==> src/rtl/se_sram_port_ctrl_pkg.sv <==
// Shared definitions for the SRAM port front-end: controller states and
// response buffer depth.
package se_sram_port_ctrl_pkg;

  typedef enum logic [1:0] {
    ST_START = 2'd0,
    ST_INIT  = 2'd1,
    ST_RUN   = 2'd2
  } ctrl_state_e;

  localparam int unsigned RSP_BUF_DEPTH = 3;
  localparam int unsigned RSP_CNT_W     = 2;

endpackage

==> src/rtl/se_fifo_3_reg.sv <==
// Three-entry register FIFO; entry 0 is always the head, pops shift the rest down.
module se_fifo_3_reg
  import se_sram_port_ctrl_pkg::*;
#(
  parameter int unsigned DATA_WIDTH = 32
) (
  input  logic                  clk,
  input  logic                  rst_n,
  input  logic                  push_i,
  input  logic [DATA_WIDTH-1:0] push_data_i,
  input  logic                  pop_i,
  output logic [RSP_CNT_W-1:0]  count_o,
  output logic [DATA_WIDTH-1:0] data_o
);

  logic [DATA_WIDTH-1:0] mem_q [RSP_BUF_DEPTH];
  logic [DATA_WIDTH-1:0] mem_d [RSP_BUF_DEPTH];
  logic [RSP_CNT_W-1:0]  count_q, count_d;
  logic [RSP_CNT_W-1:0]  wr_idx;

  // On a simultaneous pop the write slot moves down with the shifted entries.
  always_comb begin
    mem_d   = mem_q;
    count_d = count_q;
    wr_idx  = count_q;
    if (pop_i) begin
      for (int unsigned i = 0; i < RSP_BUF_DEPTH - 1; i++) begin
        mem_d[i] = mem_q[i+1];
      end
      wr_idx = count_q - RSP_CNT_W'(1);
    end
    if (push_i) begin
      for (int unsigned i = 0; i < RSP_BUF_DEPTH; i++) begin
        if (RSP_CNT_W'(i) == wr_idx) begin
          mem_d[i] = push_data_i;
        end
      end
    end
    count_d = count_q + RSP_CNT_W'(push_i) - RSP_CNT_W'(pop_i);
  end

  always_ff @(posedge clk or negedge rst_n) begin
    if (!rst_n) begin
      for (int unsigned i = 0; i < RSP_BUF_DEPTH; i++) begin
        mem_q[i] <= '0;
      end
      count_q <= '0;
    end else begin
      mem_q   <= mem_d;
      count_q <= count_d;
    end
  end

  assign count_o = count_q;
  assign data_o  = mem_q[0];

endmodule

==> src/rtl/se_sram_port_ctrl.sv <==
// Valid/ready front-end for one SRAM port: clears the array after reset, then
// forwards requests and buffers read data against consumer stalls.
module se_sram_port_ctrl
  import se_sram_port_ctrl_pkg::*;
#(
  parameter int unsigned           ADDR_WIDTH = 9,
  parameter int unsigned           DATA_WIDTH = 32,
  parameter logic [DATA_WIDTH-1:0] INIT_VALUE = '0
) (
  input  logic                  clk,
  input  logic                  reset_n,
  input  logic                  req_valid,
  output logic                  req_ready,
  input  logic                  req_read_not_write,
  input  logic [ADDR_WIDTH-1:0] req_address,
  input  logic [DATA_WIDTH-1:0] req_write_data,
  output logic                  rsp_valid,
  input  logic                  rsp_ready,
  output logic [DATA_WIDTH-1:0] rsp_data,
  output logic                  init_busy,
  output logic                  sram_select,
  output logic                  sram_read_not_write,
  output logic [ADDR_WIDTH-1:0] sram_address,
  output logic [DATA_WIDTH-1:0] sram_write_data,
  input  logic [DATA_WIDTH-1:0] sram_read_data
);

  ctrl_state_e           state_q;
  logic [ADDR_WIDTH-1:0] init_cnt_q;
  logic                  inflight_q;
  logic [RSP_CNT_W-1:0]  buf_count;
  logic [2:0]            credit_used;
  logic                  req_accept;
  logic                  rd_accept;
  logic                  rsp_pop;

  // Credit counts buffered entries plus the read whose data lands next cycle.
  assign credit_used = 3'(buf_count) + 3'(inflight_q);
  assign req_ready   = (state_q == ST_RUN) && (credit_used < 3'(RSP_BUF_DEPTH));
  assign req_accept  = req_valid && req_ready;
  assign rd_accept   = req_accept && req_read_not_write;
  assign rsp_pop     = rsp_valid && rsp_ready;
  assign init_busy   = (state_q != ST_RUN);

  always_ff @(posedge clk or negedge reset_n) begin
    if (!reset_n) begin
      state_q    <= ST_START;
      init_cnt_q <= '0;
      inflight_q <= 1'b0;
    end else begin
      inflight_q <= rd_accept;
      case (state_q)
        ST_START: begin
          state_q    <= ST_INIT;
          init_cnt_q <= '0;
        end
        ST_INIT: begin
          if (&init_cnt_q) begin
            state_q <= ST_RUN;
          end else begin
            init_cnt_q <= init_cnt_q + ADDR_WIDTH'(1);
          end
        end
        ST_RUN:  state_q <= ST_RUN;
        default: state_q <= ST_START;
      endcase
    end
  end

  // SRAM port mux: idle, clearing sweep, or pass-through of the live request.
  always_comb begin
    sram_select         = 1'b0;
    sram_read_not_write = 1'b1;
    sram_address        = '0;
    sram_write_data     = '0;
    case (state_q)
      ST_INIT: begin
        sram_select         = 1'b1;
        sram_read_not_write = 1'b0;
        sram_address        = init_cnt_q;
        sram_write_data     = INIT_VALUE;
      end
      ST_RUN: begin
        sram_select         = req_accept;
        sram_read_not_write = req_read_not_write;
        sram_address        = req_address;
        sram_write_data     = req_write_data;
      end
      default: ;
    endcase
  end

  se_fifo_3_reg #(
    .DATA_WIDTH (DATA_WIDTH)
  ) u_rsp_buf (
    .clk         (clk),
    .rst_n       (reset_n),
    .push_i      (inflight_q),
    .push_data_i (sram_read_data),
    .pop_i       (rsp_pop),
    .count_o     (buf_count),
    .data_o      (rsp_data)
  );

  assign rsp_valid = (buf_count != '0);

endmodule

==> config.mk <==
export PLATFORM = asap7
export DESIGN_NAME = se_sram_port_ctrl
export DESIGN_NICKNAME = d
export VERILOG_FILES = /design/src/rtl/se_sram_port_ctrl_pkg.sv /design/src/rtl/se_fifo_3_reg.sv /design/src/rtl/se_sram_port_ctrl.sv
export SDC_FILE = /design/constraint.sdc
export NUM_CORES = 1
export LEC_CHECK = 0
export BUFFER_PORTS_ARGS = -buffer_cell BUFx2_ASAP7_75t_R
export CORE_MARGIN = 1
export CORE_UTILIZATION = 35
export CORNER = TC
export DETAILED_ROUTE_END_ITERATION = 12
export GPL_TIMING_DRIVEN = 0
export MAX_ROUTING_LAYER = M5
export PLACE_DENSITY = 0.58
export SETUP_SLACK_MARGIN = 50.0
export SYNTH_ARGS = -nofsm -noshare
export SYNTH_HDL_FRONTEND = slang
export SYNTH_SLANG_ARGS = --single-unit
==> constraint.sdc <==
# times in ps, capacitances in fF
create_clock -name clk -period 570 [get_ports clk]
set_input_delay 114 -clock clk [delete_from_list [all_inputs] [get_ports clk]]
set_output_delay 114 -clock clk [all_outputs]
set_load 2 [all_outputs]
==> results of run 1 <==
## power groups by stage
stage | registers [mW] | clock network [mW] | logic (mW)
after CTS | 0.229 | 0.128 | 0.0878
after floorplan | 0.233 | 0 | 0.0576
after global routing | 0.230 | 0.134 | 0.0924
after global placement | 0.236 | 0 | 0.0850
after detailed placement | 0.236 | 0 | 0.0874
final | 0.229 | 0.125 | 0.0871
## synthesized netlist by cell type (all sizes together) (3+ instances only)
cell / instances / share of area, %
AND2: 3 / 0.28
AND3: 104 / 9.7
AO21: 108 / 10
AO22: 8 / 1.1
AOI21: 34 / 4.2
AOI211: 64 / 12
BUF: 95 / 8.4
DFFASRHQN: 110 / 44
INV: 50 / 2.4
NAND2: 4 / 0.44
NOR2: 36 / 3.4
OA21: 6 / 0.65
OR3: 4 / 0.37
OR4: 5 / 0.58
## metrics by stage
stage / util (%) / total power [mW] / area (µm²)
after floorplan: - / 0.291 / 98.6
after global placement: 42.9 / 0.321 / 113
after detailed placement: 43.2 / 0.323 / 114
after CTS: 43.9 / 0.445 / 116
after global routing: 43.9 / 0.457 / 116
final: 43.9 / 0.442 / 116
## path summary, 6_finish.rpt
check                                          startpoint                              end  slack, ps
worst max register to register  init_cnt_q[0]$_DFFE_PN0P_        init_cnt_q[7]$_DFFE_PN0P_        287
worst min register to register  init_cnt_q[6]$_DFFE_PN0P_        init_cnt_q[6]$_DFFE_PN0P_         61
min in group clk                                req_valid             inflight_q$_DFF_PN0_         56
worst min-delay path                              reset_n   u_rsp_buf.data_o[15]$_DFF_PN0_         45
max in group asynchronous                         reset_n  u_rsp_buf.mem_q[29]$_DFFE_PN0P_        427
worst max-delay path               state_q[0]$_DFFE_PN0P_                  sram_address[3]        157
## cells in the final DEF, fill, tap and decap left out, types with 4 or more instances in the layout
cell type / netlist / routed
OR3x1: 4 / 4
BUFx2: 76 / 230
AO21x1: 108 / 108
BUFx3: 13 / 14
AO22x1: 8 / 8
NOR2x1: 36 / 36
AND3x1: 104 / 104
TIEHIx1: 1 / 110
INVx1: 48 / 48
BUFx4: 0 / 9
AOI21x1: 34 / 34
AOI211x1: 64 / 64
DFFASRHQNx1: 110 / 110
OA21x2: 6 / 6
## registers in the layout, summed over array words and instances, names as in the netlist
name,count
u_rsp_buf.data_o,32
u_rsp_buf.mem_q,64
inflight_q,1
u_rsp_buf.count_o,2
state_q,2
init_cnt_q,9
## critical path, cell delays in order (launching register included)
cell and delay [ps]:
DFFASRHQNx1 71, INVx1 38, AND2x2 38, BUFx2 33, AO22x1 26, BUFx2 21
## cells by family (layout without fill, tap and decap cells)
logic type      count (synthesis)  in the layout  synth area share, %
buf+inv                       145            317                 10.8
flops                         110            110                 44.5
xor+xnor                        2              2                0.342
compound gates                228            228                 29.1
simple gates                  159            159                 15.3
other cells                     1            110               0.0466
## metal layers
layer  vias up  wire (µm)  share of wire (%)  track usage [%]
M7           -          0                  0                -
M6           0          0                  0                -
M5           0         70                3.1             2.12
M4          61        223                9.8             3.10
M3         407       1030                 45             14.8
M2        3874        946                 42             19.7
M1        2662          -                  -                -
## layout make-up
cell class | count | area, µm²
Tie cell | 110 | 4.81
Tap cell | 120 | 3.50
Timing Repair Buffer | 156 | 12.1
Fill cell | 1404 | 148
Multi-Input combinational cell | 389 | 42.0
Clock buffer | 11 | 1.20
Buffer | 95 | 7.87
Sequential cell | 110 | 41.7
Clock inverter | 5 | 0.510
Inverter | 50 | 2.22
==> summary.md, run 1 <==
| Metric | Value |
|---|---|
| Initial Util | between 30% and 40% |
| Unrepaired setup endpoints after global routing | false |
| CTS buffer count | 9 |
| Final Hold Vio Count | 0 |
| Pleak | slightly below 90 nW |
| Worst setup margin | 157 ps |
| CTS sink count | 110 |
| Cell variety after synth | 31 |
| Comb power frac | between 10% and 20% |
| Pre-antenna DRT Iters | 4 |
| Port buffer count | ~150 |
| Nets | around 1,000 |
| Fmax | 2.42 GHz |
| Fin. max-slew vios | 0 |
| ANT nets after route | 0 |
| Post-DP HPWL | between 1.5 and 2 mm |
| Full die area | around 340 µm² |
| Maximum fanout along the worst path | 10 |
| YS warnings | 1 |
| Crit Path Category | reg -> out |
| Hold/Removal Path Class | in -> async |
| Post-CTS sizing | 0 |
| Fin Hold WS | 44.8 ps |
| Worst Clk Skew | 4.92 ps |
| H-Tree Level Count | 3 |
| Post-CTS Repair Setup Buffers | 0 |
| Vias in the first global route | between 6,000 and 7,000 |
| Die Y-Extent | 18.4 µm |
| Final setup fails | 0 |
| Hold buffers post-CTS | 0 |
| Post-synthesis sequential area ratio | around 44% |
| Root Driver | BUFx4 |
| IO Pins | between 150 and 200 |
| DRT iter0 DRCs | approximately 170 |
| Post-Synthesis Cells | 645 |
| Synthesized area per cell | 0.145 µm² |
| Via/cell ratio | between 6 and 7 |
| DIE WIDTH | roughly 18 µm |
| Core area | 264 µm² |
| Worst endpoint required time | 456 ps |
| Pin count of the biggest net entering global routing | 45 |
| Setup TNS | 0 ps |
| Async SR Flop Fraction | 100% |
| Max-cap violations | 0 |
| Clock Latency Late Sink | ~69 ps |
| Worst reg2reg path depth | 4 |
| Worst-margin pin slew | roughly 100 ps |
| Crit path time final | 413 ps |
| Setup crit end kind | primary output |
| WP data arrival | about 300 ps |
| Switching power | about 140 µW |
| # DRC | 0 |
| Placer Congestion | ~0.6 |
| Switching portion of total power | between 30% and 40% |
| Avg WL per Cell | approximately 2.2 µm |
| Status | finished, final reports clean |
| Final period utilization | 72.4% |
| Total track usage | about a tenth |
| Num rows | 60 |
| Final non-filler cell total | between 1,000 and 1,500 |
| P_int | slightly above 300 µW |
| Max VDD drop | 1460 µV |
| Synth Register Bits | between 100 and 150 |
| Reg power frac | about half |
| Vias | approximately 7,000 |
| Synth Cell Area | 93.8 µm² |
| P&R area growth vs syn | 23.5% |
| First-pass GRT wire length | around 3.5 mm |
| Slew headroom | around 70% |
| Clock Tree Buf Depth | 2 |
| Routed wire length | 2.27 mm |
| Clk pwr share | 28.4% |
| Clock-pin slew on the worst setup and hold paths | 33 ps |
| Startpoint Class | flip-flop |
| Cell Count Post-Placement | 1,030 |
| Pwr Density | approximately 3800 nW/µm² |
| GR Overflow Total | 0 |
| CTS tree | built |
| N_diodes | 0 |
| Share of cells above drive strength 1 | between 30 and 40% |
| Pre-CTS setup slack | approximately 240 ps |
| Main synth FF type | DFFASRHQNx1 |
(Power assumes the default switching activity.)
==> inputs of run 2 (changes only) <==
--- a/config.mk
+++ b/config.mk
@@ -5,6 +5,7 @@
 export SDC_FILE = /design/constraint.sdc
 export NUM_CORES = 1
 export LEC_CHECK = 0
+export ABC_AREA = 1
 export BUFFER_PORTS_ARGS = -buffer_cell BUFx2_ASAP7_75t_R
 export CORE_MARGIN = 1
 export CORE_UTILIZATION = 35
@@ -12,7 +13,7 @@
 export DETAILED_ROUTE_END_ITERATION = 12
 export GPL_TIMING_DRIVEN = 0
 export MAX_ROUTING_LAYER = M5
-export PLACE_DENSITY = 0.58
+export PLACE_DENSITY = 0.57
 export SETUP_SLACK_MARGIN = 50.0
 export SYNTH_ARGS = -nofsm -noshare
 export SYNTH_HDL_FRONTEND = slang
==> constraint.sdc (replaced) <==
# times in ps, capacitances in fF
create_clock -name clk -period 400 [get_ports clk]
set_input_delay 80 -clock clk [delete_from_list [all_inputs] [get_ports clk]]
set_output_delay 80 -clock clk [all_outputs]
set_load 2 [all_outputs]
==> run 2 against run 1 <==
Effect of this change: flip-flop and latch count stayed put; combinational power is 55% lower; clock-buffer cell count is 1 higher; first-iteration DRC count is 50% lower; critical path type unchanged; largest power group is now the clock network.
==> summary.md, run 2 <==
| Metric | Value |
|---|---|
| Status | finished, final reports clean |
| Worst endpoint required time | 320 ps (-136 ps) |
| Post-synth top area share | 37.2% (-7.3 points) |
| Worst Clk Skew | 5.58 ps (+0.666 ps) |
| Pin count of the biggest net entering global routing | 41 (-8.9%) |
| Synthesized area per cell | 0.124 µm² (-15%) |
| YS warnings | 1 (unchanged) |
| WP data arrival | 261 ps (-38 ps) |
| Startpoint Class | flip-flop |
| Max-cap violations | 0 (unchanged) |
| Main synth FF type | DFFASRHQNx1 |
| Pre-CTS setup slack | 50.1 ps (-186 ps) |
| Initial Util | 35.2% (-0.27 points) |
| Pleak | 125 nW (+42%) |
| Fmax | just under 3 GHz |
| IO Pins | 156 (unchanged) |
| GR Overflow Total | 0 (unchanged) |
| Hold buffers post-CTS | 0 (unchanged) |
| Largest cells by area after synthesis | DFFASRHQNx1, NAND2x1, NOR2x1, OAI21x1, INVx1 |
| CTS sink count | 110 (unchanged) |
| Cell variety after synth | 28 (-9.7%) |
| CTS buffer count | 9 (unchanged) |
| Worst setup margin | 59.1 ps (-98.2 ps) |
| Most frequent cells in the layout | NAND2x1, BUFx2, INVx1 |
| N_diodes | 0 (unchanged) |
| Clock-pin slew on the worst setup and hold paths | 37 ps (+3 ps) |
| Via/cell ratio | 5.74 (-14%) |
| Post-synthesis sequential area ratio | 37.2% (-7.3 points) |
| Placer Congestion | 0.612 (+1.7%) |
| Area leader, netlist | DFFASRHQNx1 |
| Fillcell total | 1,734 (+24%) |
| Synth Register Bits | 110 (unchanged) |
| Pre-antenna DRT Iters | 3 (-1) |
| Clock Latency Late Sink | 70 ps (about the same) |
| Final Hold Vio Count | 0 (unchanged) |
| Maximum fanout along the worst path | 10 (unchanged) |
| Final instance area | 137 µm² (+19%) |
| DIE WIDTH | 19.9 µm (+8.4%) |
| Die Y-Extent | 19.9 µm (+8.4%) |
| Avg WL per Cell | 1.72 µm (-21%) |
| Setup crit end kind | primary output |
| First-pass GRT wire length | 3.67 mm (+5.0%) |
| ANT nets after route | 0 (unchanged) |
| Commonest non-fill, non-tap cell in the layout | NAND2x1 |
| Routed wl M4 | 213 µm (-4.5%) |
| R2r startpoint | u_rsp_buf.count_o[1]$_DFF_PN0_ |
| Share of cells above drive strength 1 | 27.3% (-3.8 points) |
| Most common cell in the netlist | NAND2x1 |
| Placed Area | 133 µm² (+17%) |
| M3 WL | 1.02 mm (-1.4%) |
| Pwr Density | 2930 nW/µm² (-23%) |
| Post-Synthesis Cells | 907 (+41%) |
| Num rows | 66 (+10%) |
| Nets | 1,274 (+28%) |
| P&R area growth vs syn | 22.5% |
| Final setup fails | 0 (unchanged) |
| Async SR Flop Fraction | 100% (unchanged) |
| Area occupied by multi-input gates | 55.8 µm² (+33%) |
| Core area | 319 µm² (+21%) |
| Top reg by flops | u_rsp_buf.mem_q |
| Flop2flop setup slack | 105 ps (-181 ps) |
| CTS tree | built |
| Routed wire length | 2.29 mm (+1.1%) |
| Vias in the first global route | 7,363 (+13%) |
| Slew headroom | 77.6% (+8.5 points) |
| Crit path time final | between 300 and 400 ps |
| Commonest cells in the netlist | NAND2x1, INVx1, NOR2x1, DFFASRHQNx1, OAI21x1 |
| Fin Hold WS | 14.5 ps (-30.2 ps) |
| Sequential Area | 41.7 µm² (unchanged) |
| Unrepaired setup endpoints after global routing | true |
| Clock Tree Buf Depth | 2 (unchanged) |
| Final period utilization | between 80 and 90% |
| Max VDD drop | 1360 µV (-6.6%) |
| Full die area | 396 µm² (+17%) |
| Total track usage | 9.52% (-0.97 points) |
| Number of flip-flops in the largest register | 64 (unchanged) |
| Post-DP HPWL | 1.71 mm (+5.8%) |
| Crit Path Category | reg -> out |
| Worst-margin pin slew | 71.6 ps (-27.3 ps) |
| Root Driver | BUFx4 |
| CP Launch Point | state_q[1]$_DFFE_PN0P_ |
| Port buffer count | 155 (+0.65%) |
| Fin. max-slew vios | 0 (unchanged) |
| Wire length on M2 | 992 µm (+4.9%) |
| Setup TNS | 0 ps (unchanged) |
| Hold/Removal Path Class | in -> async |
| # DRC | 0 (unchanged) |
| H-Tree Level Count | 3 (unchanged) |
| Synth Cell Area | 112 µm² (+20%) |
| Vias | 7,651 (+9.2%) |
| DRT iter0 DRCs | 84 (-50%) |
==> run 2: changes by cell type in the layout (fill, tap and decap cells not counted), sizes merged, moves of 64 or more <==
cell    previous run  this run
AND3             104        34
AO21             108         5
OAI21              2        74
AOI211            64         0
NAND2              4       204
NOR2              36       113
INV               55       150
==> run 2: final cells by class <==
class                           instances  share of cell area (%)
Multi-Input combinational cell        560                    40.6
Sequential cell                       110                    30.3
Timing Repair Buffer                  169                    10.1
Buffer                                 89                    6.43
Inverter                              147                    4.75
Tie cell                              110                    3.50
Tap cell                              132                    2.80
Clock buffer                           12                   0.997
Clock inverter                          4                   0.477
==> run 2: logic make-up after synthesis <==
logic type             share of synthesized area (%)
AND/OR/NAND/NOR                                 35.9
other                                         0.0390
flip-flops                                      37.2
buffers and inverters                           13.2
AO/OA/AOI/OAI                                   13.3
XOR/XNOR                                       0.429
==> run 2: report_power, final <==
group,internal [mW],switching [mW],total [mW]
Clock,0.0694,0.119,0.188
Sequential,0.175,0.00000000000000000330,0.175
Combinational,0.0142,0.0245,0.0388
Total,0.259,0.143,0.402
==> run 2: worst paths after layout <==
check,to,cells after the start
worst min register to register,init_cnt_q[8]$_DFFE_PN0P_,1
worst max register to register,u_rsp_buf.mem_q[42]$_DFF_PN0_,8
max in group asynchronous,state_q[0]$_DFFE_PN0P_,4
worst min-delay path,u_rsp_buf.data_o[16]$_DFF_PN0_,2
min in group clk,inflight_q$_DFF_PN0_,2
worst max-delay path,sram_write_data[11],6
==> run 2: critical path: stages, from the launching register on <==
cell and delay [ps]:
DFFASRHQNx1 65, BUFx6f 26, INVx4 11, BUFx6f 17
BUFx4f 22, AND3x1 26, BUFx2 22
==> run 2: metal layers <==
metal,track usage [%],share of wire [%]
M3,13.6,44
M4,3.01,9.3
M7,-,0
M6,-,0
M2,17.8,43
M5,1.48,3.1
==> run 2: stage by stage <==
| stage | std cells | util [%] | total power [mW] |
|---|---|---|---|
| 6_report | 1333 | 43.2 | 0.402 |
| 5_1_grt | 1333 | 43.2 | 0.419 |
| 4_1_cts | 1330 | 42.9 | 0.408 |
| 3_5_place_dp | 1306 | 41.9 | 0.221 |
| 3_3_place_gp | 1303 | 41.5 | 0.217 |
| 2_1_floorplan | 1016 | - | 0.195 |
==> run 2: what timing repair did <==
item                                    CTS  global route
cloned                                    1             0
endpoints found under the setup margin   41            40
pin swaps                                 1             0
resized for setup                        15            23
setup buffers                             7             3
==> inputs of run 3 (changes only) <==
--- a/config.mk
+++ b/config.mk
@@ -7,13 +7,15 @@
 export LEC_CHECK = 0
 export ABC_AREA = 1
 export BUFFER_PORTS_ARGS = -buffer_cell BUFx2_ASAP7_75t_R
+export CELL_PAD_IN_SITES_DETAIL_PLACEMENT = 0
+export CELL_PAD_IN_SITES_GLOBAL_PLACEMENT = 1
 export CORE_MARGIN = 1
 export CORE_UTILIZATION = 35
 export CORNER = TC
 export DETAILED_ROUTE_END_ITERATION = 12
 export GPL_TIMING_DRIVEN = 0
 export MAX_ROUTING_LAYER = M5
-export PLACE_DENSITY = 0.57
+export PLACE_DENSITY = 0.69
 export SETUP_SLACK_MARGIN = 50.0
 export SYNTH_ARGS = -nofsm -noshare
 export SYNTH_HDL_FRONTEND = slang
==> run 3 against run 2 <==
Effect of this change: sequential share of layout area is 0.30 points higher; wire length is 1.2% higher; register-to-register slack hardly changed; critical endpoint is now sram_address[1]; largest power group is now registers.
==> summary.md, run 3 (synthesis results as in run 2) <==
| Metric | Value |
|---|---|
| Routed wire length | 2.32 mm (+1.2%) |
| Most frequent cells in the layout | BUFx2, NAND2x1, INVx1 |
| Post-DP HPWL | 1.70 mm (-0.47%) |
| Max-cap violations | 0 (unchanged) |
| Crit-path cells | BUFx6f -> INVx5 -> NOR2x2 -> BUFx6f -> AO22x1 -> BUFx2 |
| Final core utilization | 42.7% (-0.43 points) |
| Clk pwr share | 44.7% (-2.1 points) |
| WP data arrival | 262 ps (about the same) |
| R2r startpoint | inflight_q$_DFF_PN0_ |
| Final Hold Vio Count | 0 (unchanged) |
| N_diodes | 0 (unchanged) |
| Flop2flop setup slack | 106 ps (about the same) |
| P&R area growth vs syn | 21.3% |
| H-Tree Level Count | 3 (unchanged) |
| Die Y-Extent | 19.9 µm (unchanged) |
| Core area | 319 µm² (unchanged) |
| Initial Util | 35.2% (unchanged) |
| GR Overflow Total | 0 (unchanged) |
| Comb power frac | 9.8% (+0.2 points) |
| First-pass GRT wire length | 3.66 mm (-0.30%) |
| Switching portion of total power | 34.7% (-0.92 points) |
| Clock Tree Buf Depth | 2 (unchanged) |
| Cell Count Post-Placement | 1,305 (-0.077%) |
| Setup TNS | 0 ps (unchanged) |
| Commonest non-fill, non-tap cell in the layout | BUFx2 |
| Root Driver | BUFx4 |
| Worst-margin pin slew | 96.3 ps (+24.8 ps) |
| Switching power | 134 µW (-6.7%) |
| CTS tree | built |
| Share of cells above drive strength 1 | 27.1% (-0.18 points) |
| Vias in the first global route | 7,358 (-0.068%) |
| Fin Hold WS | 15.2 ps (+0.719 ps) |
| Unrepaired setup endpoints after global routing | true |
| CTS sink count | 110 (unchanged) |
| Area occupied by multi-input gates | 55.8 µm² (unchanged) |
| DRT iter0 DRCs | 86 (+2.4%) |
| Num rows | 66 (unchanged) |
| Pleak | 122 nW (-2.2%) |
| Full die area | 396 µm² (unchanged) |
| Fmax | 2.93 GHz (-0.21%) |
| ANT nets after route | 0 (unchanged) |
| Buffers & Inverters on Critical Path | 4 (-1) |
| Worst reg2reg path depth | 7 (-1) |
| Fillcell total | 1,757 (+1.3%) |
| Worst Clk Skew | 5.74 ps (+0.158 ps) |
| Most common cell on crit path | BUFx6f |
| Sequential Area | 41.7 µm² (unchanged) |
| CP peak stage delay | 65 ps (about the same) |
| Placer Congestion | 0.601 (-1.8%) |
| Top Family by Delay on Critical Path | buffers and inverters |
| Final period utilization | 85.4% (+0.18 points) |
| Avg WL per Cell | 1.75 µm (+1.4%) |
| Pwr Density | 2830 nW/µm² (-3.2%) |
| Maximum fanout along the worst path | 10 (unchanged) |
| Max VDD drop | 1080 µV (-21%) |
| Reg-to-Reg End | u_rsp_buf.data_o[15]$_DFF_PN0_ |
| Crit path time final | 342 ps (+0.705 ps) |
| P_int | 252 µW (-2.8%) |
| Pre-antenna DRT Iters | 3 (unchanged) |
| Startpoint Class | flip-flop |
| Via/cell ratio | 5.75 (about the same) |
| Worst endpoint required time | 320 ps (about the same) |
| Number of flip-flops in the largest register | 64 (unchanged) |
| Total track usage | 9.53% (+0.012 points) |
| Fin. max-slew vios | 0 (unchanged) |
| Slew headroom | 69.9% (-7.7 points) |
| Hold/Removal Path Class | in -> async |
| Final setup fails | 0 (unchanged) |
| Port buffer count | 155 (unchanged) |
| Top reg by flops | u_rsp_buf.mem_q |
| Vias | 7,641 (-0.13%) |
| Crit Path Category | reg -> out |
| Reg power frac | 45.5% (+1.9 points) |
| # DRC | 0 (unchanged) |
| Pin count of the biggest net entering global routing | 51 (+24%) |
| Setup crit end kind | primary output |
| Status | finished, final reports clean |
| Final non-filler cell total | 1,330 (-0.23%) |
| DIE WIDTH | 19.9 µm (unchanged) |
| Clock Latency Late Sink | 69 ps (about the same) |
| Nets | 1,273 (-0.078%) |
| CTS buffer count | 9 (unchanged) |
| IO Pins | 156 (unchanged) |
| Total power | 385 µW (-4.2%) |
| CP max stage cell | DFFASRHQNx1 |
| Clock-pin slew on the worst setup and hold paths | 32 ps (-5 ps) |
run 3: worst max path at each step:
| stage | to | slack (ps) | cells past startpoint | start |
|---|---|---|---|---|
| floorplan | sram_address[0] | 98 | 5 | state_q[1]$_DFFE_PN0P_ |
| CTS | sram_address[1] | 53 | 6 | state_q[1]$_DFFE_PN0P_ |
| finish | sram_address[1] | 58 | 6 | state_q[1]$_DFFE_PN0P_ |
| global route | sram_address[7] | 48 | 6 | state_q[1]$_DFFE_PN0P_ |
| detailed placement | sram_address[6] | 49 | 6 | state_q[1]$_DFFE_PN0P_ |
| global placement | sram_address[1] | 49 | 6 | state_q[1]$_DFFE_PN0P_ |
run 3: power by group through the flow:
stage | sequential, mW | clock (mW) | combinational [mW]
after floorplan | 0.182 | 0 | 0.0131
after global placement | 0.182 | 0 | 0.0354
after detailed placement | 0.182 | 0 | 0.0380
after CTS | 0.176 | 0.178 | 0.0380
after global routing | 0.175 | 0.185 | 0.0406
final | 0.176 | 0.172 | 0.0378
run 3: per-stage QoR:
| stage | setup slack (ps) | cell area (µm²) |
|---|---|---|
| 5_1_grt | 47.9 | 136 |
| 3_5_place_dp | 49.3 | 133 |
| 2_1_floorplan | 97.7 | 117 |
| 4_1_cts | 52.5 | 135 |
| 6_report | 58.4 | 136 |
| 3_3_place_gp | 49.1 | 132 |
run 3: area by class of cell:
type                       count  share of cell area [%]
multi-input combinational    560                    41.0
sequential                   110                    30.6
timing repair buffer         168                    9.77
buffer                        89                    6.29
inverter                     147                    4.80
tie                          110                    3.54
tap                          132                    2.83
clock buffer                  11                   0.954
clock inverter                 3                   0.171
run 3: metal layers:
metal  wire length, µm  vias up  global-route usage (%)
M1                   -     3161                       -
M2                 993     4109                    17.5
M3                1060      314                    14.1
M4                 200       57                    2.86
M5                  68        0                    1.43
M6                   0        0                       -
M7                   0        -                       -
run 3: what timing repair did:
item / 4_1_cts / 5_1_grt
pin swaps: 1 / 1
hold buffers: 0 / 0
gates resized for setup: 12 / 6
cloned: 1 / 0
setup buffers: 6 / 4
endpoints found under the hold margin: 0 / 0
setup endpoints to repair: 41 / 11
